$ cat config.mk
export PLATFORM = ihp-sg13g2
export DESIGN_NAME = fractal_sync_tx
export DESIGN_NICKNAME = d
export VERILOG_FILES = /design/src/rtl/fractal_sync_tx.sv
export SDC_FILE = /design/constraint.sdc
export NUM_CORES = 1
export LEC_CHECK = 0
export BUFFER_PORTS_ARGS = -buffer_cell sg13g2_buf_2
export CORE_ASPECT_RATIO = 1.5
export CORE_MARGIN = 20
export CORE_UTILIZATION = 54
export DETAILED_ROUTE_END_ITERATION = 10
export PLACE_DENSITY_LB_ADDON = 0.25
export SYNTH_ARGS = -nofsm -noshare
export SYNTH_HDL_FRONTEND = slang
export SYNTH_SLANG_ARGS = --single-unit
$ cat constraint.sdc
create_clock -name clk_i -period 1.5 [get_ports clk_i]
set_input_delay 0.075 -clock clk_i [delete_from_list [all_inputs] [get_ports clk_i]]
set_output_delay 0.075 -clock clk_i [all_outputs]
set_load 0.02 [all_outputs]
$ cat src/rtl/fractal_sync_tx.sv
// fractal_sync_tx: initiator end of the fractal-sync barrier protocol.
// Takes one barrier request (level, id) from the core, issues a single check
// transfer to the synchronization node, waits for the matching wake and then
// answers the core with a completion or error response.
//
//   state | meaning
//   ------+-------------------------------------------------------------
//   IDLE  | ready for a new barrier request
//   ISSUE | check transfer presented to the node, waiting for net_ready_i
//   WAIT  | check accepted, waiting for matching wake (timeout running)
//   RESP  | response presented to the core, waiting for rsp_ready_i
module fractal_sync_tx #(
  parameter int unsigned  LVL_WIDTH      = 4,
  parameter int unsigned  ID_WIDTH       = 4,
  parameter int unsigned  TIMEOUT_CYCLES = 1024,
  parameter int unsigned  CNT_WIDTH      = 8,
  localparam int unsigned SIG_WIDTH      = LVL_WIDTH + ID_WIDTH
) (
  input  logic                 clk_i,
  input  logic                 rst_ni,
  input  logic                 req_valid_i,
  output logic                 req_ready_o,
  input  logic [LVL_WIDTH-1:0] req_level_i,
  input  logic [ID_WIDTH-1:0]  req_id_i,
  output logic                 rsp_valid_o,
  input  logic                 rsp_ready_i,
  output logic                 rsp_error_o,
  output logic [SIG_WIDTH-1:0] rsp_sig_o,
  output logic                 check_o,
  output logic [SIG_WIDTH-1:0] sig_o,
  output logic                 sig_valid_o,
  input  logic                 net_ready_i,
  input  logic                 wake_valid_i,
  input  logic [SIG_WIDTH-1:0] wake_sig_i,
  output logic                 busy_o,
  output logic [CNT_WIDTH-1:0] stray_cnt_o
);

  // Timeout counter only needs to reach TIMEOUT_CYCLES-1.
  localparam int unsigned    TO_W    = (TIMEOUT_CYCLES > 1) ? $clog2(TIMEOUT_CYCLES) : 1;
  localparam logic [TO_W-1:0] TO_LAST = TO_W'((TIMEOUT_CYCLES > 0) ? TIMEOUT_CYCLES - 1 : 0);
  localparam bit             TO_EN   = (TIMEOUT_CYCLES != 0);

  typedef enum logic [1:0] {
    IDLE  = 2'd0,
    ISSUE = 2'd1,
    WAIT  = 2'd2,
    RESP  = 2'd3
  } state_e;

  state_e               state_q;
  logic                 req_ready_q;
  logic                 check_q;
  logic                 sig_valid_q;
  logic                 rsp_valid_q;
  logic                 error_q;
  logic [SIG_WIDTH-1:0] sig_q;
  logic [TO_W-1:0]      to_cnt_q;
  logic [CNT_WIDTH-1:0] stray_q;

  logic req_fire;
  logic wake_match;
  logic transfer;
  logic wake_completes;

  assign req_fire   = req_valid_i & req_ready_q;
  assign wake_match = wake_valid_i & (wake_sig_i == sig_q);
  assign transfer   = (state_q == ISSUE) & net_ready_i;

  // A wake only completes a barrier when it matches in the transfer cycle or in WAIT.
  assign wake_completes = wake_match & (transfer | (state_q == WAIT));

  // Barrier sequencing; all core/node handshake outputs are registered here.
  always_ff @(posedge clk_i or negedge rst_ni) begin
    if (!rst_ni) begin
      state_q     <= IDLE;
      req_ready_q <= 1'b1;
      check_q     <= 1'b0;
      sig_valid_q <= 1'b0;
      rsp_valid_q <= 1'b0;
      error_q     <= 1'b0;
      sig_q       <= '0;
      to_cnt_q    <= '0;
    end else begin
      case (state_q)
        IDLE: begin
          if (req_fire) begin
            sig_q       <= {req_level_i, req_id_i};
            req_ready_q <= 1'b0;
            if (req_level_i == '0) begin
              // Level 0 is not a valid barrier: answer with an error, never touch the node.
              error_q     <= 1'b1;
              rsp_valid_q <= 1'b1;
              state_q     <= RESP;
            end else begin
              error_q     <= 1'b0;
              check_q     <= 1'b1;
              sig_valid_q <= 1'b1;
              state_q     <= ISSUE;
            end
          end
        end
        ISSUE: begin
          if (net_ready_i) begin
            check_q  <= 1'b0;
            to_cnt_q <= '0;
            if (wake_match) begin
              sig_valid_q <= 1'b0;
              rsp_valid_q <= 1'b1;
              error_q     <= 1'b0;
              state_q     <= RESP;
            end else begin
              state_q <= WAIT;
            end
          end
        end
        WAIT: begin
          if (wake_match) begin
            // A match in the expiry cycle still counts as a clean completion.
            sig_valid_q <= 1'b0;
            rsp_valid_q <= 1'b1;
            error_q     <= 1'b0;
            state_q     <= RESP;
          end else if (TO_EN && (to_cnt_q == TO_LAST)) begin
            sig_valid_q <= 1'b0;
            rsp_valid_q <= 1'b1;
            error_q     <= 1'b1;
            state_q     <= RESP;
          end else begin
            to_cnt_q <= to_cnt_q + 1'b1;
          end
        end
        RESP: begin
          if (rsp_ready_i) begin
            rsp_valid_q <= 1'b0;
            req_ready_q <= 1'b1;
            state_q     <= IDLE;
          end
        end
        default: begin
          state_q     <= IDLE;
          req_ready_q <= 1'b1;
          check_q     <= 1'b0;
          sig_valid_q <= 1'b0;
          rsp_valid_q <= 1'b0;
        end
      endcase
    end
  end

  // Saturating count of wakes that did not complete a barrier, at most +1 per cycle.
  always_ff @(posedge clk_i or negedge rst_ni) begin
    if (!rst_ni) begin
      stray_q <= '0;
    end else if (wake_valid_i && !wake_completes && (stray_q != '1)) begin
      stray_q <= stray_q + 1'b1;
    end
  end

  assign req_ready_o = req_ready_q;
  assign check_o     = check_q;
  assign sig_valid_o = sig_valid_q;
  assign sig_o       = sig_q;
  assign rsp_valid_o = rsp_valid_q;
  assign rsp_error_o = error_q;
  assign rsp_sig_o   = sig_q;
  assign busy_o      = (state_q != IDLE);
  assign stray_cnt_o = stray_q;

endmodule

# Word-level counts from Yosys, hierarchy flattened
# Index checks and enable logic that the tools add are counted.
dict set report op_classes {
  reduce_logical 18
  n_eq_ne 15
  n_mux 36
  n_bitwise 5
  add_sub_neg 2
}
# operator count
set op_table {}
lappend op_table {{10-bit 2-to-1 mux} 3}
lappend op_table {{1-bit 2-to-1 mux} 20}
lappend op_table {{10-bit one-hot mux with 2 select lines} 1}
lappend op_table {{2-bit inequality test, second input constant} 8}
lappend op_table {{2-bit 2-to-1 mux} 6}
lappend op_table {{4-bit AND reduction} 3}
lappend op_table {{6-bit AND reduction} 2}
lappend op_table {{10-bit by 1-bit adder with 10-bit output, second input constant} 1}
lappend op_table {{10-bit == test, second input constant} 1}
lappend op_table {{8-bit by 1-bit adder with 8-bit output, second input constant} 1}
lappend op_table {{8-bit == test} 1}
lappend op_table {{8-bit inequality test, second input constant} 1}
lappend op_table {{2-bit one-hot mux with 4 select lines} 1}
lappend op_table {{2-bit nonzero test} 4}
lappend op_table {{1-bit one-hot mux with 3 select lines} 2}
lappend op_table {{5-bit AND reduction} 1}
lappend op_table {{1-bit bitwise AND} 4}
lappend op_table {{2-bit == test, second input constant} 2}
lappend op_table {{4-bit logical NOT} 1}
lappend op_table {{1-bit one-hot mux with 2 select lines} 2}
lappend op_table {{1-bit one-hot mux with 4 select lines} 1}
lappend op_table {{3-bit by 2-bit inequality test with 1-bit output, second input constant} 1}
lappend op_table {{3-bit AND reduction} 1}
lappend op_table {{3-bit nonzero test} 1}
lappend op_table {{6 further kinds} 7}
dict set report word_totals {
  regBits 33
}

# Depth between registers and ports, before layout
# Gate-level depths: netlist of run 1.
dict set report depth {
  ltp_word 7
  depth_mapped 7
  depth_no_buf 5
}

# Worst setup path after synthesis of run 1
# No wires, ideal clock.
dict set report synth_path {
  path_kind {reg-to-reg}
  startpoint {register sig_q[7], in the netlist rsp_sig_o[7]}
  endpoint {register rsp_valid_q, in the netlist rsp_valid_o}
  path_buffers 2
  arrival_time_ns 1.038
  t_required_ns 1.358
  stages_incl_launch_ff 8
  setup_ns 0.142
  period_less_slack_ns 1.180
  slack_ns 0.320
  path_cell_list {dfrbpq_1 -> xor2_1 -> nor4_2 -> and3_1 -> buf_2 -> buf_8 -> a21oi_1 -> a221oi_1}
}
dict set report synth_between {
  elab_chain_cells 4
  word_cells_on_any_way 7
}
# element line_no
set synth_rtl {}
lappend synth_rtl {{start: declaration} 57} ;# logic [SIG_WIDTH-1:0] sig_q;
lappend synth_rtl {{start signal: assignment} 88} ;# sig_q <= {req_level_i, req_id_i};
lappend synth_rtl {{8-bit == test *} 67} ;# assign wake_match = wake_valid_i & (wake_sig_i == sig_q);
lappend synth_rtl {{1-bit bitwise AND *} 67}
lappend synth_rtl {{3-bit by 2-bit inequality test with 1-bit output (no source line) (tied with other cells)} n/a}
lappend synth_rtl {{6-bit AND reduction (no source line) or 1-bit one-hot mux with 4 select lines (tied branches)} n/a}
lappend synth_rtl {{end signal: assignment} 80} ;# rsp_valid_q <= 1'b0;
lappend synth_rtl {{end signal: assignment} 93} ;# rsp_valid_q <= 1'b1;
lappend synth_rtl {{end signal: assignment} 109} ;# rsp_valid_q <= 1'b1;
lappend synth_rtl {{end: declaration} 55} ;# logic rsp_valid_q;
# Every way passes the cells marked *; elsewhere a longest branch is shown, timed or not.
# A chain may end at the register's enable or synchronous reset.

# Worst setup path in the final report of run 1
dict set report layout_path {
  startpoint {register sig_q[7], in the netlist rsp_sig_o[7]}
  endpoint {register to_cnt_q[7]}
}
dict set report layout_between {
  elab_chain_cells 4
}
# element line_no
set layout_rtl {}
lappend layout_rtl {{8-bit == test} 67}
lappend layout_rtl {{1-bit bitwise AND} 67}
lappend layout_rtl {{2-bit inequality test (no source line)} n/a}
lappend layout_rtl {{4-bit AND reduction (no source line)} n/a}
lappend layout_rtl {{end signal: assignment} 130} ;# to_cnt_q <= to_cnt_q + 1'b1;
lappend layout_rtl {{end: declaration} 58} ;# logic [TO_W-1:0] to_cnt_q;
# No other way between the ends.

==> reports/metrics.cfg, run 1 <==
[global_route]
antenna_found_initial=0
grt_pass1_wl_um=10400
grt_use_metal3_pct=8.28
grt_busiest_layer=Metal2
grt_max_degree=9
grt_pass1_vias=1560
metal2_usage_pct=21.5
grt.total_usage_pct=6.94
overflow=0
grt_use_metal4_pct=0.0356

[worst_setup_path]
critical_path_buf_inv_count=1
end_kind=register
slowest_delay_ns=0.28
crit_type=reg -> reg
cp_top_family=simple AND/OR/NAND/NOR gates
startpoint_type=register
path_cells=xor2_1 -> nor4_2 -> and3_1 -> buf_1 -> nor4_1 -> mux2_1
cpMaxStageDelayCell=and3_1
cp_max_fo=8
cp.required_ns=1.60
worstPathArrival_ns=1.44

[min_path]
hp-class=in -> reg

[timing]
hold_viol=0
skew_ns=0.00341
fin_tns_setup_ns=0
min_period_over_period_pct=88.8
tightest_slew_ns=0.320
setup_viol=0
slew_violations=0
fin_ws_ns=0.169
max_freq_ghz=0.751
drv_fanout=0
finalCriticalPeriod_ns=1.33
rsz0062_at_grt=no
slew_headroom_pct=87.2

[route]
remaining_drc_errors=0
viasPerCell=6.18
wirelength_um=6810
num_vias=1655
drt_iter0_drc=89
ant_nets=0
dr.pass1.iters=4
wire_per_inst_um=25.4

[clocking]
clkSinkCount=33
cts_buffers=9
cts_buffer_depth=2
cts_tree=done
cts_max_level=3
cts_root_buf=buf_4
clk_latency_ns=0.22
hold_buffers=0
cts.clk_slew.worst_paths_ns=0.04
post_cts.repair.setup_buffers=0
postCtsResizedCells=0

[status]
status=finished clean

[synth]
yosysWarnings=1
ys_ff_latch=33
synth_cells=201
ys_types=28
syn-num-nets=223
synth_ff_type=dfrbpq_1
yosysSeqAreaShare_pct=48.0
synth_area_per_cell_um2=16.8
synth_area_um2=3370

[floorplan]
coreArea_um2=5840
die_area_um2=14300
taps=0
die_w_um=105
start_util_pct=57.8
rows=24
pin_count=52
dieHeight_um=137

[place]
preCtsSetupSlack_ns=0.202
globalplace.congestion=0.506
port-buffer-count=51
placed_cell_area_um2=3800
hpwl_um=5400
dp_cells=252

[power]
p_per_area_nw_per_um2=923
p_leak_uw=0.136
peakVddDrop_mv=5.03
total_power_uw=3660

[final_layout]
drive_above_1_share_pct=23.5
fin_area_um2=3970
num_antenna_cells=0
area_growth_syn_to_layout_pct=17.7
final_nets=285
fin_cells=268

[flow_run]
drv_cap=0

-- cells in the mapped netlist (2+ instances only) --
library cell	count	area, um^2
nand2_1	9	65.3
nand2b_1	8	72.6
a221oi_1	3	43.5
nor2_1	12	87.1
xnor2_1	7	102
nand3_1	14	127
buf_8	2	47.2
and2_1	14	127
buf_1	11	79.8
dfrbpq_1	33	1620
buf_2	2	18.1
and3_1	3	38.1
nand4_1	7	76.2
nor3_1	4	36.3
a21o_1	4	50.8
xor2_1	7	102
o21ai_1	12	109
nand3b_1	3	38.1
nor4_1	5	54.4
inv_1	11	59.9
a21oi_1	10	90.7
or4_1	2	29.0
mux2_1	13	236
-- power breakdown --
group,internal [uW],switching (uW)
Sequential,1690,239
Combinational,564,714
Clock,233,218
-- area by class of cell --
| cell class | count | area [um^2] |
|---|---|---|
| Fill cell | 297 | 1870 |
| Sequential cell | 33 | 1620 |
| Multi-Input combinational cell | 142 | 1550 |
| Timing Repair Buffer | 66 | 572 |
| Clock buffer | 9 | 131 |
| Inverter | 11 | 59.9 |
| Clock inverter | 7 | 38.1 |
-- metal layers --
metal,part of all wire (%),wire length [um],vias to the layer above
Metal3,35,2400,55
Metal1,-,-,851
Metal4,5.1,347,0
Metal5,0,0,-
Metal2,60,4060,749
-- layout by cell type, fill, tap and decap left out, drive strengths merged --
cell / netlist / layout
nand2: 10 / 10
nor2: 12 / 12
inv: 11 / 18
nor3: 4 / 4
and3: 4 / 4
a22oi: 1 / 1
buf: 15 / 75
nand3: 14 / 14
xnor2: 7 / 7
nor4: 6 / 6
a21o: 4 / 4
xor2: 7 / 7
a21oi: 10 / 10
a221oi: 3 / 3
and2: 14 / 14
mux2: 13 / 13
o21ai: 12 / 12
nor2b: 1 / 1
or4: 2 / 2
dfrbpq: 33 / 33
nand4: 7 / 7
nand3b: 3 / 3
nand2b: 8 / 8
-- worst paths after layout --
| kind | start | end | slack [ns] | cells past startpoint |
|---|---|---|---|---|
| setup / recovery | rsp_sig_o[7]$_DFFE_PN0P_ | to_cnt_q[7]$_DFFE_PN0P_ | 0.17 | 6 |
| hold / removal | req_id_i[2] | rsp_sig_o[2]$_DFFE_PN0P_ | 0.05 | 2 |
| setup reg to reg | rsp_sig_o[7]$_DFFE_PN0P_ | to_cnt_q[7]$_DFFE_PN0P_ | 0.17 | 6 |
| hold reg to reg | stray_cnt_o[4]$_DFFE_PN0P_ | stray_cnt_o[4]$_DFFE_PN0P_ | 0.30 | 1 |
| max in group asynchronous | rst_ni | stray_cnt_o[0]$_DFFE_PN0P_ | 0.96 | 3 |
| min in group asynchronous | rst_ni | sig_valid_o$_DFFE_PN0P_ | 0.07 | 1 |
-- metrics by stage --
| stage | utilization [%] | hold slack [ns] |
|---|---|---|
| 2_1_floorplan | - | 0.172 |
| 3_3_place_gp | 65.1 | 0.275 |
| 3_5_place_dp | 65.1 | 0.271 |
| 4_1_cts | 68.0 | 0.0412 |
| 5_1_grt | 68.0 | 0.0294 |
| 6_report | 68.0 | 0.0470 |
-- state kept, by name (all words and copies together) (netlist names) --
| register | cells |
|---|---|
| rsp_valid_o | 1 |
| sig_valid_o | 1 |
| req_ready_o | 1 |
| stray_cnt_o | 8 |
| to_cnt_q | 10 |
| check_o | 1 |
| rsp_sig_o | 8 |
| state_q | 2 |
| rsp_error_o | 1 |
-- cell families (layout without fill, tap and decap cells) --
kind of cell / count (synthesis) / in the layout / synth area share (%)
flops: 33 / 33 / 48.0
compound gates: 30 / 30 / 9.04
mux: 13 / 13 / 7.00
buf+inv: 26 / 93 / 6.08
simple gates: 85 / 85 / 23.9
xor+xnor: 14 / 14 / 6.03
No activity file was read; power rests on OpenSTA's default activity.
==> run 2, diff against run 1 <==
- CORE_UTILIZATION: 54 -> 50
==> run 2 against run 1 <==
Compared with the run above: clock power barely moved; die area up 5.3%; sequential power barely moved; clock skew increased by 0.0011 ns; via count fell by 4.8%; sequential share of layout area shrank 0.093 points; largest power group unchanged; critical path depth unchanged; register-to-register slack improved by 0.06 ns; sequential cell count unchanged; cell area rose by 0.23%; final cell count increased by 0.37%.
==> reports/metrics.cfg, run 2 (synthesis results as in run 1) <==
[status]
status=finished clean  ; unchanged

[route]
metal4WireLength_um=194  ; was 347 um
remaining_drc_errors=0  ; unchanged
wirelength_um=6810  ; unchanged
drt_iter0_drc=102  ; was 89
dr.pass1.iters=4  ; unchanged
wl_metal3_um=2470  ; was 2400 um
wl_metal2_um=4140  ; was 4060 um
ant_nets=0  ; unchanged
viasPerCell=5.86  ; was 6.18
num_vias=1576  ; was 1655
wire_per_inst_um=25.3  ; was 25.4 um

[place]
globalplace.congestion=0.465  ; was 0.506
placed_cell_area_um2=3810  ; was 3800 um^2
hpwl_um=5440  ; was 5400 um
port-buffer-count=51  ; unchanged

[final_layout]
largest-register=to_cnt_q  ; unchanged
area_growth_syn_to_layout_pct=17.9  ; was 17.7%
final_common_cell=buf_2  ; unchanged
layout_common_cells=buf_2, dfrbpq_1, inv_1, buf_1  ; unchanged
final_nets=286  ; was 285
drive_above_1_share_pct=23.8  ; was 23.5%
fin_area_um2=3980  ; was 3970 um^2
num_antenna_cells=0  ; unchanged
nFillCells=328  ; was 297
largest_register_ffs=10  ; unchanged

[timing]
hold_viol=0  ; unchanged
drv_fanout=0  ; unchanged
max_freq_ghz=0.785  ; was 0.751 GHz
tightest_slew_ns=0.243  ; was 0.320 ns
setup_viol=0  ; unchanged
skew_ns=0.00455  ; was 0.00341 ns
fin_tns_setup_ns=0  ; unchanged
rsz0062_at_grt=no  ; unchanged
slew_headroom_pct=90.3  ; was 87.2%
slew_violations=0  ; unchanged
min_period_over_period_pct=84.9  ; was 88.8%
finalCriticalPeriod_ns=1.27  ; was 1.33 ns

[power]
peakVddDrop_mv=6.21  ; was 5.03 mV
p_per_area_nw_per_um2=924  ; was 923 nW/um^2
p_leak_uw=0.167  ; was 0.136 uW

[global_route]
grt_pass1_wl_um=10200  ; was 10400 um
overflow=0  ; unchanged
antenna_found_initial=0  ; unchanged
grt_max_degree=9  ; unchanged
grt.total_usage_pct=6.44  ; was 6.94%
grt_pass1_vias=1523  ; was 1560

[clocking]
cts_buffers=9  ; unchanged
cts_root_buf=buf_4  ; unchanged
cts_buffer_depth=2  ; unchanged
cts_max_level=3  ; unchanged
cts_tree=done  ; unchanged
clk_latency_ns=0.22  ; about the same
postCtsResizedCells=0  ; unchanged
clkSinkCount=33  ; unchanged
post_cts.repair.setup_buffers=0  ; unchanged
hold_buffers=0  ; unchanged
cts.clk_slew.worst_paths_ns=0.04  ; about the same

[floorplan]
taps=0  ; unchanged
die_area_um2=15000  ; was 14300 um^2
dieHeight_um=141  ; was 137 um
coreArea_um2=6310  ; was 5840 um^2
pin_count=52  ; unchanged
rows=25  ; was 24
die_w_um=107  ; was 105 um
start_util_pct=53.5  ; was 57.8%

[worst_setup_path]
crit_path_start=rsp_sig_o[7]$_DFFE_PN0P_  ; unchanged
crit_type=reg -> reg  ; unchanged
r2r-start=rsp_sig_o[7]$_DFFE_PN0P_  ; unchanged
startpoint_type=register  ; unchanged
cp_max_fo=8  ; unchanged
end_kind=register  ; unchanged
worstPathArrival_ns=1.38  ; was 1.44 ns
cp.required_ns=1.60  ; about the same

[flow_run]
drv_cap=0  ; unchanged

[min_path]
hp-class=in -> reg  ; unchanged
min_from=req_id_i[1]  ; was req_id_i[2]

==> run 2: final timing paths <==
path,endpoint,slack (ns),cells after the start
max,to_cnt_q[4]$_DFFE_PN0P_,0.23,6
min,rsp_sig_o[1]$_DFFE_PN0P_,0.05,2
max reg2reg,to_cnt_q[4]$_DFFE_PN0P_,0.23,6
min reg2reg,stray_cnt_o[4]$_DFFE_PN0P_,0.30,1
max in group asynchronous,rsp_sig_o[7]$_DFFE_PN0P_,1.00,3
min in group asynchronous,stray_cnt_o[3]$_DFFE_PN0P_,0.06,1
==> run 2: critical path, cell delays in order, from the launching register on <==
cell and delay, ns:
dfrbpq_1 0.20, xor2_1 0.11, nor4_2 0.21, and3_1 0.26
buf_2 0.16, nor4_1 0.07, mux2_1 0.13
==> run 2: area by class of cell <==
class	instances	area, um^2	share of cell area (%)
Timing Repair Buffer	67	581	14.6
Sequential cell	33	1620	40.7
Inverter	11	59.9	1.51
Clock inverter	7	38.1	0.958
Clock buffer	9	131	3.29
Multi-Input combinational cell	142	1550	39.0
==> run 2: layer usage <==
metal	up-vias	global-route usage, %	share of wire, %
Metal3	34	8.12	36
Metal5	-	0	0
Metal1	850	-	-
Metal4	0	0	2.9
Metal2	692	18.9	61
==> run 2: metrics by stage <==
stage               hold WS [ns]  worst slack, ns  power [uW]  utilization (%)  instances
global placement           0.272            0.280        3210             60.4        253
floorplan                  0.172            0.320        2780                -        201
detailed placement         0.273            0.257        3230             60.4        253
global route              0.0310            0.144        3870             63.1        269
finish                    0.0513            0.227        3670             63.1        269
CTS                       0.0429            0.237        3700             63.1        269
==> run 2: where the power goes <==
| group | internal, uW | switching [uW] |
|---|---|---|
| clock network | 234 | 221 |
| registers | 1690 | 240 |
| logic | 568 | 719 |
| total | 2490 | 1180 |
